### src/rtl/fetch_pkg.sv
// Shared constants, opcode encodings and FSM state type for the fetch stage.
// The FETCH_BTFN_EN macro (see fetch_unit) selects static backward-taken prediction.
package fetch_pkg;

    localparam int          FETCH_PC_W     = 32;
    localparam logic [31:0] FETCH_NOP_WORD = 32'h0000_0000;

    // Opcode lives in instr[31:26], branch displacement in instr[15:0].
    localparam logic [5:0] OP_BEQ = 6'b100000;
    localparam logic [5:0] OP_BNE = 6'b100001;
    localparam logic [5:0] OP_BLT = 6'b100010;
    localparam logic [5:0] OP_BLE = 6'b100011;
    localparam logic [5:0] OP_J   = 6'b000010;

    typedef enum logic [1:0] {
        ST_BOOT = 2'd0,
        ST_RUN  = 2'd1,
        ST_HOLD = 2'd2
    } fetch_state_e;

    function automatic logic is_cond_branch(input logic [5:0] op);
        return (op == OP_BEQ) || (op == OP_BNE) || (op == OP_BLT) || (op == OP_BLE);
    endfunction

endpackage

### src/rtl/fetch_predecode.sv
// Combinational predecode of the word returned by IMem: flags backward conditional
// branches and computes their target (pc + 1 + sext(imm16)). Used only with FETCH_BTFN_EN.
module fetch_predecode
    import fetch_pkg::*;
#(
    parameter int PC_W = FETCH_PC_W
) (
    input  logic [31:0]     i_instr,
    input  logic [PC_W-1:0] i_pc,
    output logic            o_is_bwd_branch,
    output logic [PC_W-1:0] o_target
);

    logic [5:0]  w_opcode;
    logic [15:0] w_imm;
    logic        w_unused_bits;

    assign w_opcode      = i_instr[31:26];
    assign w_imm         = i_instr[15:0];
    assign w_unused_bits = ^i_instr[25:16];

    assign o_is_bwd_branch = is_cond_branch(w_opcode) && w_imm[15];
    // PC_W is assumed wider than the 16-bit displacement.
    assign o_target        = i_pc + PC_W'(1) + {{(PC_W-16){w_imm[15]}}, w_imm};

endmodule

### src/rtl/fetch_unit.sv
// Instruction-fetch stage: owns the word PC, captures IMem data into IF/ID, handles
// decode stalls and downstream redirects. Define FETCH_BTFN_EN for backward-taken prediction.
module fetch_unit
    import fetch_pkg::*;
#(
    parameter int              PC_W     = FETCH_PC_W,
    parameter logic [PC_W-1:0] RESET_PC = '0,
    parameter logic [31:0]     NOP_WORD = FETCH_NOP_WORD
) (
    input  logic            clk,
    input  logic            rst,
    output logic [PC_W-1:0] imem_pc,
    input  logic [31:0]     imem_instr,
    input  logic            id_ready,
    input  logic            redirect_valid,
    input  logic [PC_W-1:0] redirect_pc,
    output logic            if_id_valid,
    output logic [31:0]     if_id_instr,
    output logic [PC_W-1:0] if_id_pc,
    output logic            if_id_pred_taken,
    output logic [31:0]     fetch_count
);

    fetch_state_e    r_state;
    fetch_state_e    w_state_next;
    logic [PC_W-1:0] r_pc;
    logic [PC_W-1:0] w_next_pc;
    logic            r_if_id_valid;
    logic [31:0]     r_if_id_instr;
    logic [PC_W-1:0] r_if_id_pc;
    logic            r_if_id_pred;
    logic [31:0]     r_fetch_count;
    logic            w_advance;
    logic            w_pred;

`ifdef FETCH_BTFN_EN
    logic            w_is_bwd;
    logic [PC_W-1:0] w_target;

    fetch_predecode #(
        .PC_W (PC_W)
    ) u_predecode (
        .i_instr         (imem_instr),
        .i_pc            (r_pc),
        .o_is_bwd_branch (w_is_bwd),
        .o_target        (w_target)
    );

    assign w_pred    = w_is_bwd;
    assign w_next_pc = w_is_bwd ? w_target : r_pc + PC_W'(1);
`else
    assign w_pred    = 1'b0;
    assign w_next_pc = r_pc + PC_W'(1);
`endif

    always_comb begin
        w_state_next = r_state;
        w_advance    = 1'b0;
        case (r_state)
            ST_BOOT: w_state_next = ST_RUN;
            ST_RUN: begin
                if (r_if_id_valid && !id_ready) begin
                    w_state_next = ST_HOLD;
                end else begin
                    w_advance = 1'b1;
                end
            end
            ST_HOLD: begin
                if (id_ready) begin
                    w_advance    = 1'b1;
                    w_state_next = ST_RUN;
                end
            end
            default: w_state_next = ST_BOOT;
        endcase
        // A redirect overrides stalls and the boot cycle.
        if (redirect_valid) begin
            w_advance    = 1'b0;
            w_state_next = ST_RUN;
        end
    end

    always_ff @(posedge clk or posedge rst) begin
        if (rst) begin
            r_state       <= ST_BOOT;
            r_pc          <= RESET_PC;
            r_if_id_valid <= 1'b0;
            r_if_id_instr <= NOP_WORD;
            r_if_id_pc    <= '0;
            r_if_id_pred  <= 1'b0;
            r_fetch_count <= '0;
        end else begin
            r_state <= w_state_next;
            if (redirect_valid) begin
                r_pc          <= redirect_pc;
                r_if_id_valid <= 1'b0;
                r_if_id_instr <= NOP_WORD;
                r_if_id_pred  <= 1'b0;
            end else if (w_advance) begin
                r_pc          <= w_next_pc;
                r_if_id_valid <= 1'b1;
                r_if_id_instr <= imem_instr;
                r_if_id_pc    <= r_pc;
                r_if_id_pred  <= w_pred;
                if (r_fetch_count != 32'hFFFF_FFFF) begin
                    r_fetch_count <= r_fetch_count + 32'd1;
                end
            end
        end
    end

    assign imem_pc          = r_pc;
    assign if_id_valid      = r_if_id_valid;
    assign if_id_instr      = r_if_id_instr;
    assign if_id_pc         = r_if_id_pc;
    assign if_id_pred_taken = r_if_id_pred;
    assign fetch_count      = r_fetch_count;

endmodule

### config.mk
export PLATFORM = ihp-sg13g2
export DESIGN_NAME = fetch_unit
export DESIGN_NICKNAME = d
export VERILOG_FILES = /design/src/rtl/fetch_pkg.sv /design/src/rtl/fetch_predecode.sv /design/src/rtl/fetch_unit.sv
export SDC_FILE = /design/constraint.sdc
export NUM_CORES = 1
export LEC_CHECK = 0
export BUFFER_PORTS_ARGS = -buffer_cell sg13g2_buf_4
export CAP_MARGIN = 20
export CORE_ASPECT_RATIO = 0.6
export CORE_UTILIZATION = 53
export CTS_CLUSTER_SIZE = 6
export DETAILED_ROUTE_END_ITERATION = 10
export HOLD_SLACK_MARGIN = 0.12
export PLACE_DENSITY = 0.8
export SYNTH_ARGS = -nofsm -noshare
export SYNTH_HDL_FRONTEND = slang
export SYNTH_SLANG_ARGS = --single-unit
### constraint.sdc
create_clock -name clk -period 3.4 [get_ports clk]
set_clock_uncertainty 0.2 [all_clocks]
set_input_delay 0.34 -clock clk [delete_from_list [all_inputs] [get_ports clk]]
set_output_delay 0.34 -clock clk [all_outputs]
set_load 0.02 [all_outputs]
==> impl_metrics.yaml, run 1 <==
worst_setup_path:
  cp_max_fo: 8
  setup.worst_path.start_class: "input port"
  crit_type: "in2reg"
  cp.arrival_ps: 2640
  slowest_stage: "dlygate4sd3_1"
  cp_top_family: "buffers and inverters"
  crit_path_end_kind: "register"
  r2r_start: "if_id_valid"
  path_common_cell: "buf_1"
  r2r_end: "if_id_instr[6]"
  cpPeakStageDelay_ps: 390
  critPathRequiredTime_ps: 3440
  crit_buf_inv: 7
  crit_chain: "dlygate4sd3_1 > buf_4 > nor2b_1 > o21ai_1 > buf_1 > buf_1 > buf_1 > buf_1 > nand2_1 > a21oi_1 > dlygate4sd3_1"
  rr_worst_depth: 9
  rrSetupSlack_ps: 980
worst_hold_path:
  min_to: "if_id_instr[20]"
  hold_path.class: "reg2reg"
  hold_path_depth: 2
  holdCritStartpoint: "if_id_instr[20]"
timing:
  clock.fmax_mhz: 384.7
  finalHoldViolations: 0
  tightestPinTransition_ps: 453.1
  relSlewSlack_pct: 81.93
  post-route-period-util_pct: 76.45
  rsz0062_at_grt: "no"
  fin_crit_ps: 2599
  setup_tns_ps: 0
  whs_ps: 111.3
  drv_fanout: 1
  setup_viol: 0
  slew_violations: 0
yosys:
  yosysWarnings: 1
  ys.flop_type: "dfrbpq_1"
  synthCells: 600
  ys_seq_elements: 131
  synth.avg_cell_area_um2: 18.78
  ys_seq_area_share_pct: 56.97
  syn_area_mm2: 0.01127
  yosysUniqueCellTypes: 33
  syn_nets: 668
floorplan:
  fp.dieH_um: 147.9
  rows: 29
  core_mm2: 0.02057
  die-area_mm2: 0.03302
  ios: 198
  initial_core_util_pct: 54.76
  die_width_um: 223.2
  n_tap_cell: 0
routing:
  viasPerCell: 6.260
  wl_metal2_mm: 16.41
  metal4_length_mm: 1.073
  ant_nets: 0
  wl_mm: 30.90
  routed-wl-metal3_mm: 13.42
  drc: 0
  num_vias: 6041
  drtIter0Drc: 449
  post_drt_wl_per_cell_um: 32.02
  dr.pass1.iters: 4
final_layout:
  diodes: 0
  final_common_cell: "buf_4"
  final_nets: 1032
  area_growth_pct: 53.26
  mostFrequentLayoutCells: "buf_4, dfrbpq_1, nand2_1, dlygate4sd3_1, buf_1"
  drive_gt1_share_pct: 25.91
clocking:
  cts_setup_buffers: 0
  cts_resized: 0
  clock-root-buffer: "buf_8"
  clock_path_buffers: 3
  postCtsHoldBufs: 100
  ctsHtreeMaxLevel: 5
  clock-sinks: 131
  cts_buffers: 49
  clk_pin_slew_ps: 20
  tritoncts: "built"
  clock_latency_ps: 360
grt:
  grt_overflow_total: 0
  grt_max_degree: 17
  antenna_found_initial: 0
  grt_pass1_vias: 6284
  track_usage_pct: 12.58
  grt_pass1_wl_mm: 47.64
placement:
  routabilityCongestion: 0.5789
  port_buffers: 196
  dpl.hpwl_mm: 21.10
outcome:
  status: "finished, violations left"
  violations: "fanout limit"
power_and_ir_drop:
  power_leakage_nw: 410.7
  p_per_area_mw_per_mm2: 302.5
  ir_worst_vdd_uv: 5979
run:
  maxCapViolCount: 0
-- per-layer routing --
metal   part of all wire, %  up-vias  global-route usage, %
Metal2                   53     2931                  32.93
Metal1                    -     2898                      -
Metal4                  3.5        2                 0.3966
Metal5               0.0097        -                      0
Metal3                   43      210                  18.84
-- cell type report --
class	instances	area [um^2]
flip-flops and latches	131	6418
repair buffers	359	4935
multi-input cells	415	4347
fillers	631	3308
clock buffers	49	1504
inverters	7	38.10
clock inverters	3	16.33
tie cells	1	7.258
-- worst reg2reg max path, delay by kind of cell, from the launching register on --
kind,cells,stage delay (ps)
AO/OA/AOI/OAI,2,410
buffers and inverters,5,1240
flip-flops,1,220
AND/OR/NAND/NOR,2,230
-- cell usage after synthesis, types with 7 or more instances --
cell	count	share of area, %
a21oi_1	36	2.9
and2_1	10	0.81
and4_1	8	1.0
buf_1	27	1.7
buf_2	12	0.97
dfrbpq_1	131	57
inv_1	7	0.34
mux2_1	31	5.0
nand2_1	114	7.3
nand3_1	35	2.8
nand4_1	28	2.7
nor2_1	8	0.52
nor2b_1	15	1.2
o21ai_1	34	2.7
or4_1	12	1.5
xnor2_1	40	5.2
xor2_1	10	1.3
-- how the worst max path moves through the flow --
| stage | start | end | slack [ps] | cells past startpoint |
|---|---|---|---|---|
| 6_report | id_ready | if_id_instr[6] | 800 | 11 |
| 5_1_grt | id_ready | if_id_instr[6] | 700 | 11 |
| 4_1_cts | id_ready | if_id_instr[6] | 980 | 11 |
| 3_5_place_dp | id_ready | if_id_instr[6] | 1330 | 9 |
| 3_3_place_gp | id_ready | imem_pc[22] | 1430 | 8 |
| 2_1_floorplan | rst | fetch_count[0] | 410 | 1 |
-- kinds of logic after synthesis --
family                 synth area share, %
AO/OA/AOI/OAI                        6.055
XOR/XNOR                             6.442
buffers and inverters                4.381
flip-flops                           56.97
multiplexers                         5.170
other                              0.06442
AND/OR/NAND/NOR                      20.92
-- flip-flops by register name (all words and copies together) (netlist names) --
register     count
fetch_count     32
if_id_instr     32
if_id_pc        32
imem_pc         32
r_state          2
if_id_valid      1
-- power by group --
| part | switching (mW) | internal (mW) | total (mW) |
|---|---|---|---|
| clock network | 0.576 | 1.39 | 1.97 |
| registers | 0.130 | 2.34 | 2.47 |
| logic | 0.361 | 0.424 | 0.785 |
| total | 1.07 | 4.16 | 5.22 |
-- through the flow --
stage	area (um^2)	instances	util, %	setup slack (ps)	total power [mW]
2_1_floorplan	11270	600	-	413.1	2.786
3_3_place_gp	14110	813	68.60	1428	3.141
3_5_place_dp	14110	813	68.60	1331	3.162
4_1_cts	17270	965	83.92	980.0	5.204
5_1_grt	17270	965	83.92	695.9	5.375
6_report	17270	965	83.92	800.8	5.223
(Power assumes the default switching activity.)
==> run 2, diff against run 1 <==
clock period = 2.5 ns   (was 3.4 ns; I/O delays follow)
==> run 2 against run 1 <==
The run still ends with fanout limit unresolved. Hold slack improved by 4.5 ps. Sequential cell count did not move. Register-to-register slack got worse by 730 ps. Critical path depth rose by 1. Sequential power rose by 36%. First-iteration DRC count rose by 31%. Count of clock-buffer cells in the layout did not move. Cell count rose by 0.73%. Design area rose by 0.59%. Non-clock buffer count rose by 7. Routed wire length rose by 5.5%.
==> impl_metrics.yaml, run 2 (synthesized netlist as in run 1, its figures left out) <==
routing:
  drc: 0
  viasPerCell: 6.406
  ant_nets: 0
  wl_mm: 32.61
  post_drt_wl_per_cell_um: 33.55
  num_vias: 6227
  dr.pass1.iters: 5
  drtIter0Drc: 589
clocking:
  cts_setup_buffers: 0
  clock_path_buffers: 3
  clock-root-buffer: "buf_8"
  clock-sinks: 131
  ctsHtreeMaxLevel: 5
  clock_latency_ps: 380
  clk_pin_slew_ps: 20
  tritoncts: "built"
  cts_buffers: 49
timing:
  drv_fanout: 1
  tightestPinTransition_ps: 414.6
  rsz0062_at_grt: "no"
  fin_crit_ps: 2342
  clock.fmax_mhz: 427.0
  relSlewSlack_pct: 83.47
  post-route-period-util_pct: 93.68
  setup_tns_ps: 0
  setup_viol: 0
  finalHoldViolations: 0
  whs_ps: 115.9
  layout_setup_ws_ps: 158.0
  slew_violations: 0
worst_hold_path:
  holdCritStartpoint: "fetch_count[14]"
  hold_path_depth: 1
  hold_path.class: "reg2reg"
  min_to: "fetch_count[14]"
floorplan:
  die_width_um: 223.2
  ios: 198
  initial_core_util_pct: 54.76
  die-area_mm2: 0.03302
  n_tap_cell: 0
  core_mm2: 0.02057
  rows: 29
  fp.dieH_um: 147.9
placement:
  postPlaceCellArea_mm2: 0.01415
  port_buffers: 196
  placed_cells: 816
  dpl.hpwl_mm: 21.15
  pre_cts_slack_ps: 578.2
  routabilityCongestion: 0.5699
final_layout:
  fillers: 629
  final_nets: 1039
  area_growth_pct: 54.16
  final_common_cell: "buf_4"
  fin_area_mm2: 0.01737
  drive_gt1_share_pct: 26.23
  fin_util_pct: 84.42
  diodes: 0
  mostFrequentLayoutCells: "buf_4, dfrbpq_1, nand2_1, dlygate4sd3_1, buf_1"
  fin_cells: 972
run:
  maxCapViolCount: 0
power_and_ir_drop:
  total_power_mw: 7.139
  p_per_area_mw_per_mm2: 411.0
  power_leakage_nw: 402.8
  ir_worst_vdd_uv: 8239
worst_setup_path:
  rr_worst_depth: 10
  crit_path_end_kind: "register"
  cp_max_fo: 8
  slowest_stage: "dlygate4sd3_1"
  cpPeakStageDelay_ps: 380
  r2r_end: "if_id_instr[8]"
  critPathRequiredTime_ps: 2550
  path_common_cell: "buf_1"
  cp.arrival_ps: 2390
  crit_type: "in2reg"
  rrSetupSlack_ps: 250
  r2r_start: "if_id_valid"
  crit_chain: "dlygate4sd3_1 > buf_4 > nand3b_1 > o21ai_1 > buf_1 > buf_1 > buf_2 > buf_1 > buf_1 > nand2_1 > a21oi_1 > dlygate4sd3_1"
  setup.worst_path.start_class: "input port"
grt:
  grt_max_degree: 17
  antenna_found_initial: 0
  grt_overflow_total: 0
  grt_pass1_wl_mm: 49.15
  track_usage_pct: 13.22
  grt_pass1_vias: 6342
outcome:
  violations: "fanout limit"
  status: "finished, violations left"
run 2: cell count changes in the layout (fill, tap and decap cells not counted):
cell | before | now
dlygate4sd3_1 | 100 | 104
buf_2 | 0 | 3
buf_1 | 63 | 62
buf_4 | 196 | 197
inv_1 | 10 | 9
inv_2 | 0 | 1
run 2: cell type report:
| class | count | area [um^2] | share of cell area (%) |
|---|---|---|---|
| Timing Repair Buffer | 366 | 5035 | 28.99 |
| Inverter | 7 | 39.92 | 0.2298 |
| Clock buffer | 49 | 1504 | 8.661 |
| Tie cell | 1 | 7.258 | 0.04179 |
| Sequential cell | 131 | 6418 | 36.95 |
| Multi-Input combinational cell | 415 | 4347 | 25.03 |
| Clock inverter | 3 | 16.33 | 0.09402 |
run 2: power breakdown:
group | internal, mW | total (mW) | switching, mW
Sequential | 3.18 | 3.36 | 0.181
Combinational | 0.581 | 1.08 | 0.502
Clock | 1.90 | 2.70 | 0.797
run 2: what timing repair did:
action,4_1_cts,5_1_grt
setup endpoints to repair,0,7
gates resized for setup,0,1
hold buffers,104,0
hold endpoints to repair,80,0
run 2: worst max-delay path by stage:
| stage | start | end | slack [ps] |
|---|---|---|---|
| 2_1_floorplan | rst | fetch_count[0] | 700 |
| 3_3_place_gp | id_ready | if_id_instr[0] | 660 |
| 3_5_place_dp | id_ready | if_id_instr[1] | 580 |
| 4_1_cts | id_ready | if_id_instr[0] | 200 |
| 5_1_grt | id_ready | if_id_instr[8] | 30 |
| 6_report | id_ready | if_id_instr[8] | 160 |
run 2: worst max-delay path: cells and delay by family:
| kind | cells | cell delay [ps] |
|---|---|---|
| buffers and inverters | 8 | 1780 |
| AO/OA/AOI/OAI | 2 | 140 |
| AND/OR/NAND/NOR | 2 | 220 |
run 2: metal layers:
layer | up-vias | track usage [%] | routed length, um
Metal3 | 304 | 18.59 | 13290
Metal4 | 6 | 1.819 | 2328
Metal1 | 2927 | - | -
Metal5 | - | 0 | 12
Metal2 | 2990 | 34.86 | 16980
